## src/rtl/game_pkg.sv

```systemverilog
// Shared types and constants for the round timer: FSM state enum,
// tog_start phase encodings, BCD digit type and a binary-to-BCD helper.
package game_pkg;

    typedef enum logic [2:0] {
        S_IDLE,
        S_P1_RUN,
        S_P1_END,
        S_P2_RUN,
        S_P2_END
    } state_t;

    localparam logic [1:0] TOG_IDLE = 2'b00;
    localparam logic [1:0] TOG_P1   = 2'b01;
    localparam logic [1:0] TOG_P2   = 2'b11;

    typedef logic [3:0] bcd_t;

    // Two-digit BCD of a value in 0..99, tens in [7:4], ones in [3:0].
    function automatic logic [7:0] to_bcd(input int unsigned v);
        return {4'(v / 10), 4'(v % 10)};
    endfunction

endpackage

```

## src/rtl/bcd_down_counter.sv

```systemverilog
// Two-digit BCD down counter with synchronous load. Decrements saturate
// at 00, so the displayed time can never wrap.
module bcd_down_counter
    import game_pkg::*;
(
    input  logic       clk,
    input  logic       load_i,
    input  logic [3:0] load_tens_i,
    input  logic [3:0] load_ones_i,
    input  logic       dec_i,
    output logic [3:0] tens_o,
    output logic [3:0] ones_o,
    output logic       zero_o
);

    bcd_t tens_q, tens_d;
    bcd_t ones_q, ones_d;

    assign tens_o = tens_q;
    assign ones_o = ones_q;
    assign zero_o = (tens_q == 4'd0) && (ones_q == 4'd0);

    // Next digit value: load has priority, then a borrow-aware decrement.
    always_comb begin
        tens_d = tens_q;
        ones_d = ones_q;
        if (load_i) begin
            tens_d = load_tens_i;
            ones_d = load_ones_i;
        end else if (dec_i && !zero_o) begin
            if (ones_q == 4'd0) begin
                ones_d = 4'd9;
                tens_d = tens_q - 4'd1;
            end else begin
                ones_d = ones_q - 4'd1;
            end
        end
    end

    // Digit registers; reset is applied by the parent through load_i.
    always_ff @(posedge clk) begin
        tens_q <= tens_d;
        ones_q <= ones_d;
    end

endmodule

```

## src/rtl/game_round_timer.sv

```systemverilog
// Round sequencer and per-player countdown timer. The FSM and the
// one-second prescaler live here; the BCD digits live in bcd_down_counter.
// Optional build macro GAME_TIMER_PAUSE_EN adds a 'pause' input that
// freezes the prescaler and digits while a round is running.
module game_round_timer
    import game_pkg::*;
#(
    parameter int TICKS_PER_SEC = 50_000_000,
    parameter int ROUND_SECS    = 30
)(
    input  logic       clk,
    input  logic       rst,
    input  logic       start,
    input  logic       finish1,
    input  logic       finish2,
`ifdef GAME_TIMER_PAUSE_EN
    input  logic       pause,
`endif
    output logic [1:0] tog_start,
    output logic       enable1,
    output logic       enable2,
    output logic       time_out,
    output logic [3:0] secs_tens,
    output logic [3:0] secs_ones,
    output logic       sec_tick
);

    localparam int             PW         = (TICKS_PER_SEC > 1) ? $clog2(TICKS_PER_SEC) : 1;
    localparam logic [PW-1:0]  PRESC_MAX  = PW'(TICKS_PER_SEC - 1);
    localparam logic [7:0]     INIT_BCD   = to_bcd(ROUND_SECS);

    state_t        state_q, state_d;
    logic [PW-1:0] presc_q, presc_d;
    logic          time_out_q, time_out_d;
    logic          tick_q;
    logic [1:0]    tog_q, tog_d;
    logic          en1_q, en2_q;
    logic          load;
    logic          run, hold, tick, last_sec, zero;

`ifdef GAME_TIMER_PAUSE_EN
    assign hold = pause;
`else
    assign hold = 1'b0;
`endif

    assign run      = (state_q == S_P1_RUN) || (state_q == S_P2_RUN);
    assign tick     = run && !hold && (presc_q == PRESC_MAX);
    // This tick takes the display from 01 to 00: the round expires now.
    assign last_sec = tick && (secs_tens == 4'd0) && (secs_ones == 4'd1);

    bcd_down_counter u_digits (
        .clk         (clk),
        .load_i      (rst || load),
        .load_tens_i (INIT_BCD[7:4]),
        .load_ones_i (INIT_BCD[3:0]),
        .dec_i       (tick),
        .tens_o      (secs_tens),
        .ones_o      (secs_ones),
        .zero_o      (zero)
    );

    // Next state, prescaler and time_out; finish beats expiry on a tie.
    always_comb begin
        state_d    = state_q;
        presc_d    = presc_q;
        time_out_d = time_out_q;
        load       = 1'b0;
        if (run && !hold)
            presc_d = tick ? '0 : presc_q + 1'b1;
        unique case (state_q)
            S_IDLE: if (start) begin
                state_d = S_P1_RUN; load = 1'b1; presc_d = '0; time_out_d = 1'b0;
            end
            S_P1_RUN: begin
                if (finish1)       begin state_d = S_P1_END; time_out_d = 1'b0; end
                else if (last_sec) begin state_d = S_P1_END; time_out_d = 1'b1; end
            end
            S_P1_END: if (start) begin
                state_d = S_P2_RUN; load = 1'b1; presc_d = '0; time_out_d = 1'b0;
            end
            S_P2_RUN: begin
                if (finish2)       begin state_d = S_P2_END; time_out_d = 1'b0; end
                else if (last_sec) begin state_d = S_P2_END; time_out_d = 1'b1; end
            end
            S_P2_END: if (start) begin
                state_d = S_IDLE; load = 1'b1; presc_d = '0; time_out_d = 1'b0;
            end
            default: state_d = S_IDLE;
        endcase
    end

    // Phase code follows the state being entered so outputs change on the same edge.
    always_comb begin
        tog_d = TOG_IDLE;
        case (state_d)
            S_P1_RUN, S_P1_END: tog_d = TOG_P1;
            S_P2_RUN, S_P2_END: tog_d = TOG_P2;
            default:            tog_d = TOG_IDLE;
        endcase
    end

    // State and registered outputs.
    always_ff @(posedge clk) begin
        if (rst) begin
            state_q    <= S_IDLE;
            presc_q    <= '0;
            time_out_q <= 1'b0;
            tick_q     <= 1'b0;
            tog_q      <= TOG_IDLE;
            en1_q      <= 1'b0;
            en2_q      <= 1'b0;
        end else begin
            state_q    <= state_d;
            presc_q    <= presc_d;
            time_out_q <= time_out_d;
            tick_q     <= tick;
            tog_q      <= tog_d;
            en1_q      <= (state_d == S_P1_RUN);
            en2_q      <= (state_d == S_P2_RUN);
        end
    end

    assign tog_start = tog_q;
    assign enable1   = en1_q;
    assign enable2   = en2_q;
    assign time_out  = time_out_q;
    assign sec_tick  = tick_q;

endmodule

```

## config.mk

```make
export PLATFORM = ihp-sg13g2
export DESIGN_NAME = game_round_timer
export DESIGN_NICKNAME = d
export VERILOG_FILES = /design/src/rtl/game_pkg.sv /design/src/rtl/bcd_down_counter.sv /design/src/rtl/game_round_timer.sv
export SDC_FILE = /design/constraint.sdc
export NUM_CORES = 1
export LEC_CHECK = 0
export BUFFER_PORTS_ARGS = -buffer_cell sg13g2_buf_2
export CAP_MARGIN = 20
export CORE_AREA = 25 25 116 119
export DETAILED_ROUTE_END_ITERATION = 16
export DIE_AREA = 0 0 141 144
export GPL_TIMING_DRIVEN = 0
export PLACE_DENSITY = 0.72
export SLEW_MARGIN = 0
export SYNTH_ARGS = -nofsm -noshare
export SYNTH_HDL_FRONTEND = slang
export SYNTH_SLANG_ARGS = --single-unit
```

## constraint.sdc

```tcl
create_clock -name clk -period 1.3 [get_ports clk]
set_input_delay 0.26 -clock clk [delete_from_list [all_inputs] [get_ports clk]]
set_output_delay 0.26 -clock clk [all_outputs]
set_load 0.02 [all_outputs]
```

==> metrics.md, run 1 <==
| Metric | Value |
|---|---|
| R2r endpoint | u_digits.tens_o[1] |
| Total gr overflow | 0 |
| Largest family of logic cells by synthesized area | simple AND/OR/NAND/NOR gates |
| Pleak | approximately 210 nW |
| Part of the cycle the worst path needs | 105% |
| Die area | 20300 um^2 |
| Layout cell share with drive strength beyond 1 | between 20% and 30% |
| H-tree Lvls | 3 |
| Row count | 24 |
| Top FF cell, synth | dfrbpq_1 |
| Skew-Pair Late Insertion Delay | 0.23 ns |
| Post-synthesis sequential area ratio | 52.3% |
| Non-Filler Instances | about 360 |
| Synthesis Warnings | 1 |
| Starting DRT DRC Count | ~160 |
| Cts hold-fix bufs | 0 |
| Number of setup violations in the final report | 19 |
| Final worst setup slack | -0.0680 ns |
| Die Y | 144 um |
| Vias in the first global route | around 1800 |
| Synth unique cells | 27 |
| Hold Crit Depth | 2 |
| Max_slew headroom | 89.0% |
| Max-fanout violation count | 0 |
| Final Hold Viols | 0 |
| End of the critical path | u_digits.tens_o[1] |
| First-pass GRT wire length | 11100 um |
| Synth Cell Area | 4020 um^2 |
| N_diodes | 0 |
| Finished Cell Area | 5270 um^2 |
| Core area | 8190 um^2 |
| Worst r2r src | state_q[2] |
| Period minus WS final | 1.37 ns |
| Most common cell in the netlist | dfrbpq_1 |
| Status | finished with violations |
| DRT Pass-1 Iters | 4 |
| Slew @ Worst Pin | 0.275 ns |
| Clock Tree Root | buf_4 |
| Final Max Tran Viols | 0 |
| Buffers on Ports | 18 |
| Vias per cell | 5.47 |
| Compound-Gate Fraction of Synth Area | 3.97% |
| Clock Path Buffers | 2 |
| Mapped Cells | 236 |
| HPWL after DPL | around 4800 um |
| Routed Antenna Nets | 0 |
| Crit Path Class | flop to flop |
| Final GP Congestion | 0.483 |
| Critical Path Source | state_q[2] |
| Placed Cells | 302 |
| Crit path arrival time | between 1 and 1.5 ns |
| Simple-Gate Fraction of Synth Area | 29.0% |
| Vias | just under 2000 |
| Worst Setup Start Kind | flop |
| Synth area leader | dfrbpq_1 |
| Failing checks | negative setup slack |
| Syn Area/Cell | 17.1 um^2 |
| CP required | 1.40 ns |
| Die Width | 141 um |
| Total track usage | 4.87% |
| CP max FO | 5 |
| Synthesis-to-finish area growth | 31.0% |
| Wire per inst | approximately 21 um |
| Worst hold path type | input pin to flop |
| Largest net degree at the start of global routing | 9 |
| Post-synthesis register bit count | 43 |
| Skew final | 0.00353 ns |
| Metal4 WL | around 300 um |
| Synth top area cells | dfrbpq_1, nor2_1, xor2_1 |
| Multiplexer area fraction after synthesis | less than 1% |
| Synth cell count leaders | dfrbpq_1, nor2_1, xor2_1, nand2_1, nand3_1 |
| WL Metal2 | ~4100 um |
| Initial Util | 49.2% |
| TritonCTS clock tree | built |
| Unrepaired setup endpoints after global routing | true |
| TritonCTS buffer count | 9 |
| Routed Metal3 length | 2900 um |
| DRT Wirelength | 7330 um |
| Xor and xnor area share after synthesis | a little over 10% |
| Peak Freq | 731 MHz |
| Max-cap viol count | 0 |
| DP Area | 4540 um^2 |
| # nets final | 357 |
| Synth top area share | 52.3% |
| Endpoint type of the worst setup path | flop |
| DRC | 0 |
| Initial antenna violation count | 0 |
| R2r setup slk | -0.07 ns |
| PD cells | 470 nW/um^2 |
| Ports | 19 |
| Well Taps | 0 |
| Maximum vdd drop | between 3 and 4 mV |
| Worst-path clk slew | 0.04 ns |
| Reg2Reg Depth | 8 |
| Sink Count | 43 |
## what timing repair did
item	4_1_cts	5_1_grt
pin swaps	14	28
endpoints found under the hold margin	0	0
setup buffers	27	14
resized for setup	29	32
setup endpoints to repair	33	36
## worst max-delay path: stages, from the launching register on
cell	delay, ns
dfrbpq_2	0.19
nand3b_1	0.19
nor4_2	0.23
buf_2	0.14
nand4_1	0.12
buf_4	0.12
buf_1	0.07
o21ai_1	0.08
nand3_1	0.09
## stage by stage
stage	power, W	utilization [%]	TNS (ns)	hold slack, ns	setup slack, ns
floorplan	0.00188	-	-0.0216	0.299	-0.0216
global placement	0.00191	54.9	-4.58	0.297	-0.303
detailed placement	0.00191	55.4	-7.66	0.295	-0.395
CTS	0.00248	61.2	-0.147	0.189	-0.0399
global route	0.00256	64.4	-3.38	0.181	-0.166
finish	0.00248	64.4	-0.709	0.198	-0.0680
## registers in the layout, summed over array words and instances, names as in the netlist
signal	cells
enable1	1
sec_tick	1
u_digits.ones_o	4
time_out	1
enable2	1
tog_start	2
u_digits.tens_o	4
state_q	3
presc_q	26
## layout by cell type, fill, tap and decap left out, types with 13 or more instances in the layout
cell / netlist / final
buf_1: 7 / 33
nand3_1: 16 / 16
inv_1: 12 / 17
nand4_1: 13 / 13
tiehi: 1 / 43
nor2_1: 41 / 33
buf_2: 0 / 30
dfrbpq_1: 43 / 32
xor2_1: 19 / 19
nand2_1: 17 / 14
## layer usage
metal | GRT usage [%] | share of wire, % | vias to the layer above
Metal5 | 0 | 0 | -
Metal1 | - | - | 1039
Metal2 | 12.9 | 56 | 848
Metal4 | 0 | 4.1 | 0
Metal3 | 7.18 | 40 | 55
## report_power, final
part / internal [W] / switching (W) / total (W)
sequential: 0.00180 / 0.00000453 / 0.00180
clock: 0.000266 / 0.000304 / 0.000570
combinational: 0.0000418 / 0.0000644 / 0.000106
total: 0.00210 / 0.000373 / 0.00248
## final cells by class
| type | instances | area [um^2] |
|---|---|---|
| plain buffers | 6 | 63.5 |
| clock buffers | 9 | 131 |
| clock inverters | 5 | 27.2 |
| fillers | 415 | 2920 |
| inverters | 12 | 65.3 |
| multi-input cells | 172 | 1910 |
| flip-flops and latches | 43 | 2130 |
| tie cells | 43 | 312 |
| repair buffers | 65 | 640 |
## logic make-up (layout without fill, tap and decap cells)
logic type,Yosys count,in the layout
simple gates,126,126
flops,43,43
xor+xnor,28,28
buf+inv,20,97
compound gates,16,16
mux,2,2
other cells,1,43
## worst min path at each step
stage | start | endpoint
finish | rst | tog_start[1]
global route | rst | tog_start[1]
CTS | rst | state_q[1]
detailed placement | time_out | time_out
global placement | time_out | time_out
floorplan | presc_q[0] | presc_q[0]
(Power assumes the default switching activity.)
==> inputs of run 2 (changes only) <==
Settings changed: CORE_AREA 25 25 116 119 to 18 18 107 110, DIE_AREA 0 0 141 144 to 0 0 125 128, PLACE_DENSITY 0.72 to 0.75.
==> run 2 against run 1 <==
Compared with the run above:
- the run still ends with negative setup slack unresolved
- sequential power about the same
- non-clock buffer count up 3
- critical path depth unchanged
- highest routed layer unchanged
- combinational power down 6%
- count of clock-buffer cells in the layout did not move
==> metrics.md, run 2 (same netlist as run 1, synthesis figures left out) <==
| Metric | Value |
|---|---|
| Status | finished with violations |
| Failing checks | negative setup slack |
| Vias per cell | 5.41 (-1.1%) |
| Die Y | 128 um (-11%) |
| Metal4 WL | 118 um (-61%) |
| Pre-CTS setup slack | -0.374 ns (+0.0207 ns) |
| TritonCTS clock tree | built |
| Vias | 1937 (-0.26%) |
| End of the critical path | u_digits.ones_o[3] |
| Commonest non-fill, non-tap cell in the layout | tiehi |
| Most flops, register | presc_q |
| PD cells | 475 nW/um^2 (+1.2%) |
| Max-fanout violation count | 0 (unchanged) |
| H-tree Lvls | 3 (unchanged) |
| Cell Int Power | 0.00210 W (-0.26%) |
| Routed Metal3 length | 2780 um (-4.2%) |
| Worst hold path type | input pin to flop |
| HPWL after DPL | 4760 um (-1.5%) |
| Crit Path Class | flop to flop |
| # nets final | 360 (+0.84%) |
| WL Metal2 | 4280 um (+3.8%) |
| Max_slew headroom | 90.2% (+1.1 points) |
| CP required | 1.41 ns (about the same) |
| Routed Antenna Nets | 0 (unchanged) |
| Pleak | 201 nW (-2.6%) |
| Final worst setup slack | -0.0697 ns (-0.00170 ns) |
| Seq pwr share | 72.7% (about the same) |
| Most frequent cells in the layout | tiehi, nor2_1, buf_1 |
| Top Layer Used | Metal4 |
| Total gr overflow | 0 (unchanged) |
| Well Taps | 0 (unchanged) |
| Number of setup violations in the final report | 4 (-15) |
| Cts hold-fix bufs | 0 (unchanged) |
| R2r setup slk | -0.07 ns (about the same) |
| Finished Cell Area | 5210 um^2 (-1.2%) |
| Net Sw Frac | 15.3% (+0.22 points) |
| Period minus WS final | 1.37 ns (+0.00170 ns) |
| Max-cap viol count | 0 (unchanged) |
| Buffers on Ports | 18 (unchanged) |
| Row count | 24 (unchanged) |
| Final Max Tran Viols | 0 (unchanged) |
| Largest net degree at the start of global routing | 9 (unchanged) |
| Worst Setup Start Kind | flop |
| Maximum vdd drop | 4.60 mV (+23%) |
| Wire per inst | 20.1 um (-2.9%) |
| Final Hold Viols | 0 (unchanged) |
| Core area | 8010 um^2 (-2.1%) |
| First-pass GRT wire length | 11000 um (-1.1%) |
| Logic pwr share | 4.1% (-0.2 points) |
| Part of the cycle the worst path needs | 105% (+0.13 points) |
| Part of the power in the clock network | 23.3% (+0.3 points) |
| Max FFs per register | 26 (unchanged) |
| DRC | 0 (unchanged) |
| Skew-Pair Late Insertion Delay | 0.24 ns (about the same) |
| Sink Count | 43 (unchanged) |
| Synthesis-to-finish area growth | 29.4% |
| Ports | 19 (unchanged) |
| Clock Tree Root | buf_4 |
| Endpoint type of the worst setup path | flop |
| Overall power | 0.00248 W (about the same) |
| N_diodes | 0 (unchanged) |
| Reg2Reg Depth | 8 (unchanged) |
| Crit path arrival time | 1.48 ns (about the same) |
| Unrepaired setup endpoints after global routing | true |
| TritonCTS buffer count | 9 (unchanged) |
| Die area | 16000 um^2 (-21%) |
| DP Area | 4540 um^2 (unchanged) |
| Starting DRT DRC Count | 110 (-33%) |
| Clock Path Buffers | 2 (unchanged) |
| Slew @ Worst Pin | 0.246 ns (-0.0284 ns) |
| Switching pwr | 0.000378 W (+1.5%) |
| Total track usage | 6.18% (+1.3 points) |
| Non-Filler Instances | 358 (+0.85%) |
| Critical Path Source | presc_q[12] |
| DRT Wirelength | 7180 um (-2.1%) |
| DRT Pass-1 Iters | 4 (unchanged) |
| Die Width | 125 um (-11%) |
| Worst r2r src | presc_q[12] |
| CP max FO | 3 (-2) |
| Skew final | 0.00684 ns (+0.00331 ns) |
| Final GP Congestion | 0.475 (-1.7%) |
| R2r endpoint | u_digits.ones_o[3] |
| Worst-path clk slew | 0.05 ns (about the same) |
| Vias in the first global route | 1881 (+4.4%) |
| Layout cell share with drive strength beyond 1 | 19.8% (-3.5 points) |
| Initial antenna violation count | 0 (unchanged) |
| Peak Freq | 730 MHz (-0.12%) |
| Initial Util | 50.2% (+1.1 points) |
| Placed Cells | 302 (unchanged) |
## run 2: metal layers
| metal | global-route usage, % | vias to the layer above |
|---|---|---|
| Metal1 | - | 1045 |
| Metal5 | 0 | - |
| Metal2 | 16.8 | 859 |
| Metal4 | 0 | 0 |
| Metal3 | 9.06 | 33 |
## run 2: power by group through the flow
stage	clock network, W	logic, W	registers (W)
finish	0.000576	0.000100	0.00180
CTS	0.000592	0.0000884	0.00180
global route	0.000636	0.000111	0.00180
global placement	0	0.0000856	0.00182
floorplan	0	0.0000574	0.00182
detailed placement	0	0.0000900	0.00182
## run 2: worst min-delay path by stage
| stage | start | end | slack [ns] | cells after the start |
|---|---|---|---|---|
| detailed placement | time_out | time_out | 0.30 | 2 |
| global placement | time_out | time_out | 0.30 | 2 |
| floorplan | presc_q[0] | presc_q[0] | 0.30 | 2 |
| global route | rst | state_q[1] | 0.18 | 2 |
| CTS | rst | state_q[1] | 0.18 | 2 |
| finish | rst | state_q[1] | 0.19 | 2 |
## run 2: critical path, stage by stage (launching register included)
cell and delay, ns:
dfrbpq_2 0.19, nand4_1 0.12, buf_2 0.11, nor4_2 0.14, buf_2 0.14, buf_1 0.07
nand4_1 0.17, or4_1 0.22, a21oi_1 0.08
## run 2: cell type report
| cell class | instances | area [um^2] |
|---|---|---|
| fill | 395 | 2800 |
| sequential | 43 | 2130 |
| multi-input combinational | 172 | 1860 |
| timing repair buffer | 69 | 646 |
| tie | 43 | 312 |
| clock buffer | 9 | 131 |
| inverter | 12 | 65.3 |
| buffer | 5 | 39.9 |
| clock inverter | 5 | 27.2 |
## run 2: what timing repair did
action | in CTS | in global routing
pin swaps | 17 | 20
gates cloned | 0 | 0
setup endpoints to repair | 33 | 36
resized for setup | 24 | 21
setup buffers | 29 | 18
## run 2: stage by stage
step / setup TNS [ns] / util (%) / hold WS, ns
after global routing: -2.00 / 65.0 / 0.176
after global placement: -4.58 / 56.1 / 0.300
after floorplan: -0.0216 / - / 0.299
final: -0.150 / 65.0 / 0.190
after detailed placement: -6.67 / 56.6 / 0.300
after CTS: -0.0635 / 62.1 / 0.183
